[src/rtl/reg_bank_writer_pkg.sv]
// Shared definitions for the register write-back block:
// source-select encodings, FSM states and size defaults.
package reg_bank_writer_pkg;

   localparam int WIDTH_D   = 16;
   localparam int NREGS_D   = 8;
   localparam int TIMEOUT_D = 15;
   localparam int CNT_W     = 4;

   typedef enum logic [1:0] {
      SRC_ALU = 2'b00,
      SRC_IMM = 2'b01,
      SRC_R   = 2'b10,
      SRC_MEM = 2'b11
   } src_e;

   typedef enum logic {
      ST_IDLE    = 1'b0,
      ST_MEMWAIT = 1'b1
   } state_e;

endpackage

[src/rtl/reg_bank_writer.sv]
// Write-back stage: owns bank registers and R, commits one
// handshaked write at a time, memory writes wait for memValid.
module reg_bank_writer
   import reg_bank_writer_pkg::*;
#(
   parameter int WIDTH   = WIDTH_D,
   parameter int NREGS   = NREGS_D,
   parameter int TIMEOUT = TIMEOUT_D
) (
   input  logic                   clk,
   input  logic                   reset,
   input  logic                   wrValid,
   output logic                   wrReady,
   input  logic [2:0]             wrDest,
   input  logic                   wrToR,
   input  logic [1:0]             srcSelect,
   input  logic [WIDTH-1:0]       aluData,
   input  logic [WIDTH-1:0]       imm,
   output logic                   memReq,
   input  logic                   memValid,
   input  logic [WIDTH-1:0]       memData,
   output logic [NREGS*WIDTH-1:0] regBank,
   output logic [WIDTH-1:0]       regR,
   output logic                   wbDone,
   output logic                   wbErr
);

   localparam logic [CNT_W-1:0] CNT_LAST = CNT_W'(TIMEOUT - 1);

   state_e           r_state;
   logic [CNT_W-1:0] r_cnt;
   logic [2:0]       r_dest;
   logic             r_toR;
   logic             r_memReq;
   logic             r_wbDone;
   logic             r_wbErr;
   logic [WIDTH-1:0] r_bank [NREGS];
   logic [WIDTH-1:0] r_R;

   logic             w_accept;
   logic             w_isMem;
   logic [WIDTH-1:0] w_srcData;
   logic             w_wrEn;
   logic             w_wrToR;
   logic [2:0]       w_wrIdx;
   logic [WIDTH-1:0] w_wrData;

   assign w_accept = (r_state == ST_IDLE) && wrValid;
   assign w_isMem  = (srcSelect == SRC_MEM);

   // Select the non-memory write source for a request in IDLE.
   always_comb begin
      w_srcData = '0;
      unique case (srcSelect)
         SRC_ALU: w_srcData = aluData;
         SRC_IMM: w_srcData = imm;
         SRC_R:   w_srcData = r_R;
         SRC_MEM: w_srcData = '0;
      endcase
   end

   // Decide whether a commit happens at this edge and what it writes.
   always_comb begin
      w_wrEn   = 1'b0;
      w_wrToR  = 1'b0;
      w_wrIdx  = '0;
      w_wrData = '0;
      unique case (r_state)
         ST_IDLE: begin
            if (w_accept && !w_isMem) begin
               w_wrEn   = 1'b1;
               w_wrToR  = wrToR;
               w_wrIdx  = wrDest;
               w_wrData = w_srcData;
            end
         end
         ST_MEMWAIT: begin
            if (memValid) begin
               w_wrEn   = 1'b1;
               w_wrToR  = r_toR;
               w_wrIdx  = r_dest;
               w_wrData = memData;
            end
         end
      endcase
   end

   // Handshake FSM with wait counter and registered status pulses.
   always_ff @(posedge clk or posedge reset) begin
      if (reset) begin
         r_state  <= ST_IDLE;
         r_cnt    <= '0;
         r_dest   <= '0;
         r_toR    <= 1'b0;
         r_memReq <= 1'b0;
         r_wbDone <= 1'b0;
         r_wbErr  <= 1'b0;
      end else begin
         r_wbDone <= w_wrEn;
         r_wbErr  <= 1'b0;
         unique case (r_state)
            ST_IDLE: begin
               if (w_accept) begin
                  r_dest <= wrDest;
                  r_toR  <= wrToR;
                  if (w_isMem) begin
                     r_state  <= ST_MEMWAIT;
                     r_cnt    <= '0;
                     r_memReq <= 1'b1;
                  end
               end
            end
            ST_MEMWAIT: begin
               if (memValid) begin
                  r_state  <= ST_IDLE;
                  r_cnt    <= '0;
                  r_memReq <= 1'b0;
               end else if (r_cnt == CNT_LAST) begin
                  r_state  <= ST_IDLE;
                  r_cnt    <= '0;
                  r_memReq <= 1'b0;
                  r_wbErr  <= 1'b1;
               end else begin
                  r_cnt <= r_cnt + 1'b1;
               end
            end
         endcase
      end
   end

   // Register storage: only the addressed target changes.
   always_ff @(posedge clk or posedge reset) begin
      if (reset) begin
         for (int i = 0; i < NREGS; i++) begin
            r_bank[i] <= '0;
         end
         r_R <= '0;
      end else if (w_wrEn) begin
         if (w_wrToR) begin
            r_R <= w_wrData;
         end else begin
            r_bank[w_wrIdx] <= w_wrData;
         end
      end
   end

   genvar g;
   generate
      for (g = 0; g < NREGS; g++) begin : g_flat
         assign regBank[WIDTH*g +: WIDTH] = r_bank[g];
      end
   endgenerate

   assign wrReady = (r_state == ST_IDLE);
   assign memReq  = r_memReq;
   assign regR    = r_R;
   assign wbDone  = r_wbDone;
   assign wbErr   = r_wbErr;

endmodule

[config.mk]
export PLATFORM = asap7
export DESIGN_NAME = reg_bank_writer
export DESIGN_NICKNAME = d
export VERILOG_FILES = /design/src/rtl/reg_bank_writer_pkg.sv /design/src/rtl/reg_bank_writer.sv
export SDC_FILE = /design/constraint.sdc
export NUM_CORES = 1
export LEC_CHECK = 0
export ABC_CLOCK_PERIOD_IN_PS = 470
export BUFFER_PORTS_ARGS = -buffer_cell BUFx2_ASAP7_75t_R
export CORE_ASPECT_RATIO = 1.1
export CORE_MARGIN = 1
export CORE_UTILIZATION = 40
export CORNER = BC
export CTS_CLUSTER_SIZE = 30
export DETAILED_ROUTE_END_ITERATION = 6
export PLACE_DENSITY_LB_ADDON = 0.05
export SLEW_MARGIN = 20
export SYNTH_ARGS = -nofsm -noshare
export SYNTH_HDL_FRONTEND = slang
export SYNTH_SLANG_ARGS = --single-unit
[constraint.sdc]
# times in ps, capacitances in fF
create_clock -name clk -period 470 [get_ports clk]
set_input_delay 0 -clock clk [delete_from_list [all_inputs] [get_ports clk]]
set_output_delay 0 -clock clk [all_outputs]
set_load 2 [all_outputs]
Yosys cells after proc, flatten, opt, wreduce, memory -nomap -nowiden
Index checks and enable logic that the tools add are counted.

word-level totals
  register bits = 156
  input bits = 58
  output and inout bits = 148
  word-level logic and storage cells = 73

cells by class
  add/sub/neg operators = 1
  $lt $le $gt $ge = 2
  equality and inequality tests = 7
  multiplexer cells = 34
  bitwise gates (word level) = 3
  reductions and logical operators = 10

operators with widths
  cell                                                        count
  bitwise mux 128 bit                                         1
  case mux 16 bit (4 select lines)                            1
  demux 16 bit (select 3 bit)                                 1
  two-way mux 16 bit                                          3
  case mux 16 bit (2 select lines)                            1
  two-way mux 4 bit                                           4
  two-way mux 1 bit                                           15
  case mux 1 bit (2 select lines)                             4
  case mux 4 bit (2 select lines)                             1
  AND reduction 2 bit                                         4
  two-way mux 3 bit                                           2
  case mux 3 bit (2 select lines)                             1
  adder 4 x 1 -> 4 bit, second input constant                 1
  == test 2 bit, second input constant                        2
  == test 4 bit, second input constant                        1
  greater-or-equal comparator 4 bit, second input constant    1
  less-than comparator 4 x 1 -> 1 bit, second input constant  1
  != test 2 x 1 -> 1 bit, second input constant               2
  inverter 3 -> 4 bit                                         1
  logical AND 1 bit                                           3
  != test 3 x 2 -> 1 bit, second input constant               1
  AND reduction 3 bit                                         1
  == test 2 x 1 -> 1 bit, second input constant               1
  logical NOT 2 bit                                           1
  2 further kinds                                             3

Logic depth before layout (Yosys ltp)
Gate-level depths: netlist of run 1.

  depth in word-level cells = 11
  depth in mapped cells = 8
  mapped depth without buffers = 5

Worst setup path after synthesis of run 1
No wires, ideal clock.

  path kind = register to register
  from = register r_state
  to = register r_bank, in the netlist regBank[0]
  library setup time = 14.8 ps
  arrival = 207.1 ps
  required time = 455.2 ps
  path slack = 248.1 ps
  cell stages (with the launch flop) = 9
  period minus slack after synthesis = 221.9 ps
  cells stage by stage = DFFASRHQNx1 BUFx6f AND2x4 AO33x2 OR3x1 BUFx6f BUFx12f NAND2x1 OA31x2

between the ends
  longest elaborated chain between the ends = 11

RTL lines
  item                                                                                                                   line                    source
  from (decl)                                                                                                            reg_bank_writer.sv:30   state_e r_state;
  from (signal assigned)                                                                                                 reg_bank_writer.sv:91   r_state <= ST_IDLE;
  from (signal assigned)                                                                                                 reg_bank_writer.sv:107  r_state <= ST_MEMWAIT;
  from (signal assigned)                                                                                                 reg_bank_writer.sv:115  r_state <= ST_IDLE;
  inverter 1 bit (no source line)                                                                                        -
  logical AND 1 bit                                                                                                      reg_bank_writer.sv:48   assign w_accept = (r_state == ST_IDLE) && wrValid;
  logical AND 1 bit                                                                                                      reg_bank_writer.sv:70   if (w_accept && !w_isMem) begin
  two-way mux 3 bit                                                                                                      reg_bank_writer.sv:70
  case mux 3 bit (2 select lines)                                                                                        reg_bank_writer.sv:68   unique case (r_state)
  inverter 3 -> 4 bit (implied by the code)                                                                              reg_bank_writer.sv:142  r_bank[w_wrIdx] <= w_wrData;
  greater-or-equal comparator 4 bit (implied by the code) / less-than comparator 4 x 1 -> 1 bit (equally long branches)  reg_bank_writer.sv:142
  logical AND 1 bit (implied by the code)                                                                                reg_bank_writer.sv:142
  two-way mux 16 bit (implied by the code)                                                                               reg_bank_writer.sv:142
  demux 16 bit (select 3 bit)                                                                                            reg_bank_writer.sv:142
  bitwise mux 128 bit                                                                                                    reg_bank_writer.sv:142
  to (signal, indexed assignment)                                                                                        reg_bank_writer.sv:142
  to (decl)                                                                                                              reg_bank_writer.sv:37   logic [WIDTH-1:0] r_bank [NREGS];

Several ways; a longest one is shown, not always the timed one.
A chain may end at the register's enable or synchronous reset.

Worst setup path after layout of run 1
  from = register r_state
  to = register r_bank, in the netlist regBank[89]

Same word-level chain as after synthesis.

==> summary.txt, run 1 <==
GRT Resource Usage Total = 0.0941
post-CTS setup buffers = 0
Routed Antenna Nets = 0
ant diodes = 0
IO Pins = 206
unique cell type count in the Yosys netlist = 31
Max clock buf depth = 2
# H-tree levels = 4
Num Clock Sinks = 156
# DRC = 0
largest net degree at the start of global routing = 64
global placement routability congestion = 0.576
Crit path max-delay family = compound AO/OA/AOI/OAI gates
Initial Utilization = 0.405
max-cap viol count = 0
commonest non-fill, non-tap cells in the layout = BUFx2, NAND2x1, INVx1, DFFASRHQNx1, TIEHIx1
clock power share = 0.207
Worst Hold Class = in2async
Die H = 21.1 µm
vias in the first global route = 8317
Rows = 70
Leak = 72.9 nW
Worst-Skew Late Latency = 64 ps
f_max = 2.84 GHz
First-pass DRT Iterations = 4
Peak VDD IR = 3.98 mV
outcome = finished, final reports clean
sequential area share after synthesis = 0.445
Comb pwr share = 0.418
Crit Path Max Fanout = 25
synth warn = 1
TritonCTS clock tree = done
Slowest Stage Delay on Critical Path = 72 ps
Syn Inst Count = 824
CP max stage cell = DFFASRHQNx1
detailed placement HPWL = 2.25 mm
Clk pin slew, worst setup/hold paths = 16 ps
Vias = 9133
Arrival @ worst endpoint = 401 ps
Die Area = 409 µm²
synth top area cells = DFFASRHQNx1, OA31x2, NAND2x1
Tcrit/Tclk final = 0.748
CP startpoint kind = register
first-pass GRT wire length = 4.78 mm
routed length per instance = 2.26 µm
drt total wl = 3.15 mm
area leader, netlist = DFFASRHQNx1
RSZ-0062 raised after global routing = no
final non-filler cell total = 1397
ratio of cells with drive above 1 in the final layout = 0.413
sw power = 0.782 mW
Net Sw Frac = 0.327
placed cell areas = 153 µm²
clk_skew = 5.24 ps
TritonCTS Buffers = 17
worst-margin pin slew = 205 ps
Vias/cell = 6.54
Cell Chain, Critical Path = INVx2 > AND4x1 > AO21x1 > NAND2x2 > OA31x2 > BUFx2
syn_area_per_cell = 0.161 µm²
Worst EP required = 519 ps
core area = 328 µm²
Crit path depth = 6
Area Overhead vs Synth = 24.4%
P_int = 1.61 mW
most common cell after layout, fill and taps aside = BUFx2
final setup vio count = 0
port bufs = 205
Setup TNS = 0 ps
fin nets = 1303
worst reg-to-reg path cell count = 6
top-area cell type share of the netlist area = 0.445
PD cells = 14500 nW/µm²
hold bufs inserted after CTS = 93
DRC marker count from the first detailed-route iteration = 140
DIE WIDTH = 19.4 µm
CP Buf/Inv Count = 2
min cycle time layout = 352 ps
buffer type at the clock tree root = BUFx4
Worst Setup End Kind = register
Slew Viols, Final = 0
critical path class = reg2reg
total gr overflow = 0
dpl cells = 1269
post-route cell area = 165 µm²
Hold Violations, Final = 0
mapped cell area = 133 µm²
post-CTS sizing = 0
register share of total power = 0.374
Yosys reg bits = 156
Slew headroom = 0.360
-- per-stage QoR --
step	utilization	hold WS, ps	power (mW)	setup slack [ps]
2_1_floorplan	-	4.88	1.59	177
3_5_place_dp	0.466	19.9	1.88	143
6_report	0.504	1.56	2.39	118
3_3_place_gp	0.466	19.8	1.88	145
4_1_cts	0.503	0.0515	2.41	128
5_1_grt	0.504	0.165	2.48	112
-- flip-flops by register name, summed over array words and instances (netlist names) --
name     cells
regBank    128
regR        16
r_cnt        4
r_dest       3
memReq       1
r_state      1
r_toR        1
wbDone       1
wbErr        1
-- logic make-up after synthesis --
kind of cell,synth area share
DFF,0.445
xor gates and xnor gates,0.00242
and+or+nand+nor,0.148
other,0.000329
buffers and inverters,0.103
AOI/OAI and AO/OA,0.301
-- Yosys cell counts --
cell type and number:
BUFx12f 6, OR4x2 1, OR4x1 6, NOR2x2 1
AND2x2 4, OA21x2 5, OAI21x1 2, DFFASRHQNx1 156
BUFx2 31, INVx2 2, NOR2x1 1, AND2x4 3
BUFx3 11, INVx1 157, AO33x2 2, TIEHIx1 1
OR3x1 3, BUFx6f 9, XOR2x2 2, BUFx4f 5
NAND2x1 167, AO211x2 1, AND4x1 2, OR2x2 6
OA31x2 145, AO22x2 2, NAND2x2 4, AO21x1 52
AOI22x1 2, AOI21x1 16, AND3x1 19
-- layout make-up --
type | count | area (µm²)
tie | 156 | 6.82
inverter | 159 | 7.01
sequential | 156 | 59.1
clock inverter | 7 | 0.598
fill | 1781 | 162
timing repair buffer | 309 | 22.7
clock buffer | 24 | 4.83
multi-input combinational | 446 | 59.9
tap | 140 | 4.08
-- layer usage --
layer,global-route usage,routed length (µm),vias up
M7,0,0,-
M6,0,0,0
M5,0.0237,85,0
M4,0.0354,287,104
M3,0.172,1420,483
M2,0.235,1360,5177
M1,-,-,3369
-- worst paths after layout --
check | startpoint | endpoint | slack, ps
max | r_state$_DFF_PP0_ | regBank[89]$_DFFE_PP0P_ | 118
min | reset | regBank[27]$_DFFE_PP0P_ | 2
min in group clk | aluData[0] | regBank[80]$_DFFE_PP0P_ | 3
max reg2reg | r_state$_DFF_PP0_ | regBank[89]$_DFFE_PP0P_ | 118
max in group asynchronous | reset | regBank[47]$_DFFE_PP0P_ | 379
min reg2reg | memReq$_DFFE_PP0P_ | memReq$_DFFE_PP0P_ | 48
-- tightest hold or removal path, cell delays in order --
cell,delay [ps]
BUFx2,10
BUFx2,12
BUFx2,12
BUFx2,12
BUFx2,13
INVx3,7
BUFx6f,20
-- power by group through the flow --
stage	combinational (mW)	sequential [mW]	clock, mW
after CTS	1.01	0.897	0.502
after global routing	1.05	0.908	0.517
final	1.00	0.895	0.495
after detailed placement	0.977	0.904	0
after floorplan	0.704	0.891	0
after global placement	0.973	0.908	0
No activity file was read; power rests on OpenSTA's default activity.
==> inputs of run 2 (changes only) <==
--- a/config.mk
+++ b/config.mk
@@ -5,7 +5,8 @@
 export SDC_FILE = /design/constraint.sdc
 export NUM_CORES = 1
 export LEC_CHECK = 0
-export ABC_CLOCK_PERIOD_IN_PS = 470
+export ABC_AREA = 1
+export ABC_CLOCK_PERIOD_IN_PS = 345
 export BUFFER_PORTS_ARGS = -buffer_cell BUFx2_ASAP7_75t_R
 export CORE_ASPECT_RATIO = 1.1
 export CORE_MARGIN = 1
==> constraint.sdc (replaced) <==
# times in ps, capacitances in fF
create_clock -name clk -period 345 [get_ports clk]
set_input_delay 0 -clock clk [delete_from_list [all_inputs] [get_ports clk]]
set_output_delay 0 -clock clk [all_outputs]
set_load 2 [all_outputs]
==> run 2 against run 1 <==
Net effect: highest routed layer unchanged; sequential share of layout area fell by 1.1 points; first-iteration DRC count rose by 32%; clock-buffer cell count fell by 3; die area rose by 4.7%; utilization fell by 1.1 points; clock power rose by 25%; critical path type unchanged; sequential cell count did not move; total power fell by 21%; wire length rose by 9.8%.
==> summary.txt, run 2 <==
f_max = 3.13 GHz
max reg flops = 128
Worst Hold Class = in2async
register share of total power = 0.322
fin nets = 1416
TritonCTS clock tree = done
clock power share = 0.327
port bufs = 205
DIE WIDTH = 19.8 µm
Yosys reg bits = 156
unique cell type count in the Yosys netlist = 23
global placement routability congestion = 0.532
area leader, netlist = DFFASRHQNx1
PD cells = 11100 nW/µm²
Crit Path Max Fanout = 32
Tcrit/Tclk final = 0.925
CP max stage cell = DFFASRHQNx1
Rows = 72
post-route cell area = 170 µm²
Die Area = 428 µm²
First-pass DRT Iterations = 3
Routed Antenna Nets = 0
Worst R2R Setup Slack = 26 ps
total gr overflow = 0
Slowest Stage Delay on Critical Path = 61 ps
Clk pin slew, worst setup/hold paths = 14 ps
final core occ = 0.493
CP startpoint kind = register
sw power = 0.754 mW
Comb pwr share = 0.351
critical path class = reg2reg
drt total wl = 3.46 mm
IO Pins = 206
Vias/cell = 6.44
top-area cell type share of the netlist area = 0.423
# H-tree levels = 4
syn_area_per_cell = 0.143 µm²
Worst EP required = 401 ps
buffer type at the clock tree root = BUFx4
Worst Setup End Kind = register
Hold Violations, Final = 0
sequential area share after synthesis = 0.423
Setup TNS = 0 ps
Max clock buf depth = 2
final setup vio count = 0
min cycle time layout = 319 ps
mapped cell area = 140 µm²
TritonCTS Buffers = 17
synth warn = 1
Worst-Skew Late Latency = 64 ps
Cell Chain, Critical Path = NAND2x1 > INVx1 > NAND2x1 > OAI21x1 > INVx1 > NOR2x1 > BUFx3 > NAND3x1 > NAND2x1
Num Clock Sinks = 156
detailed placement HPWL = 2.36 mm
worst-margin pin slew = 151 ps
post-CTS setup buffers = 0
pre-CTS WS = 46.1 ps
core area = 345 µm²
fillers = 1928
largest net degree at the start of global routing = 49
ant diodes = 0
Reg area = 59.1 µm²
cell with the most instances after synthesis = NAND2x1
P_int = 1.13 mW
CP most frequent cell = NAND2x1
GRT Resource Usage Total = 0.0993
Syn Inst Count = 976
synth top area cells = DFFASRHQNx1, NAND3x1, NAND2x1
Post-synth ARST share = 1.00
vias in the first global route = 8956
# DRC = 0
Top FF cell, synth = DFFASRHQNx1
routed length per instance = 2.29 µm
Slew Viols, Final = 0
commonest non-fill, non-tap cells in the layout = BUFx2, NAND2x1, INVx1
Slew headroom = 0.527
CP Buf/Inv Count = 3
most common cell after layout, fill and taps aside = BUFx2
area of the multi-input gates = 67.0 µm²
Area Overhead vs Synth = 21.9%
RSZ-0062 raised after global routing = no
DRC marker count from the first detailed-route iteration = 185
max-cap viol count = 0
commonest cells in the netlist = NAND2x1, INVx1, DFFASRHQNx1
Leak = 84.9 nW
final worst slack = 25.9 ps
Peak VDD IR = 3.56 mV
Vias = 9746
outcome = finished, final reports clean
first-pass GRT wire length = 5.20 mm
clk_skew = 5.04 ps
Arrival @ worst endpoint = 375 ps
Die H = 21.6 µm
Hold Slack = 0.697 ps
Initial Utilization = 0.405
ratio of cells with drive above 1 in the final layout = 0.243
Net Sw Frac = 0.400
placed cell areas = 163 µm²
Crit path max-delay family = simple AND/OR/NAND/NOR gates
==> run 2: final cells by class <==
cell class	instances	area share
Tap cell	144	0.0247
Tie cell	156	0.0401
Timing Repair Buffer	272	0.122
Clock buffer	21	0.0234
Sequential cell	156	0.347
Multi-Input combinational cell	582	0.393
Inverter	173	0.0448
Clock inverter	9	0.00445
==> run 2: worst paths after layout <==
check,cells after the start,to,start
worst max-delay path,9,regBank[35]$_DFFE_PP0P_,r_state$_DFF_PP0_
worst min-delay path,6,regBank[81]$_DFFE_PP0P_,reset
worst max register to register,9,regBank[35]$_DFFE_PP0P_,r_state$_DFF_PP0_
worst min register to register,3,regBank[3]$_DFFE_PP0P_,regBank[3]$_DFFE_PP0P_
max in group asynchronous,7,regBank[69]$_DFFE_PP0P_,reset
min in group clk,4,regR[14]$_DFFE_PP0P_,memData[14]
==> run 2: cell families (layout without fill, tap and decap cells) <==
kind of cell | count (synthesis) | after routing | synth area share
AOI/OAI and AO/OA | 177 | 177 | 0.143
xor gates and xnor gates | 3 | 3 | 0.00344
buffers and inverters | 237 | 475 | 0.0979
DFF | 156 | 156 | 0.423
other | 1 | 156 | 0.000313
and+or+nand+nor | 402 | 402 | 0.332
==> run 2: power groups by stage <==
stage / registers [mW] / clock network [mW] / logic (mW)
2_1_floorplan: 0.618 / 0 / 0.491
3_3_place_gp: 0.618 / 0 / 0.657
3_5_place_dp: 0.619 / 0 / 0.658
4_1_cts: 0.608 / 0.625 / 0.670
5_1_grt: 0.612 / 0.641 / 0.699
6_report: 0.608 / 0.617 / 0.663
==> run 2: through the flow <==
| step | total power, mW | instances |
|---|---|---|
| 2_1_floorplan | 1.11 | 1131 |
| 3_3_place_gp | 1.28 | 1447 |
| 3_5_place_dp | 1.28 | 1447 |
| 4_1_cts | 1.90 | 1512 |
| 5_1_grt | 1.95 | 1513 |
| 6_report | 1.89 | 1513 |
==> run 2: timing repair <==
action / CTS / global route
hold buffers: 35 / 1
resized for setup: 0 / 0
endpoints found under the hold margin: 91 / 1
==> run 2: tightest hold or removal path, delay by kind of cell <==
kind                   cells  cell delay, ps
buffers and inverters      6              88
==> run 2: per-layer routing <==
layer | routed length [µm] | track usage | vias to the layer above
M1 | - | - | 3660
M3 | 1680 | 0.197 | 487
M2 | 1430 | 0.235 | 5496
M6 | 0 | 0 | 0
M4 | 266 | 0.0328 | 103
M7 | 0 | 0 | -
M5 | 88 | 0.0217 | 0
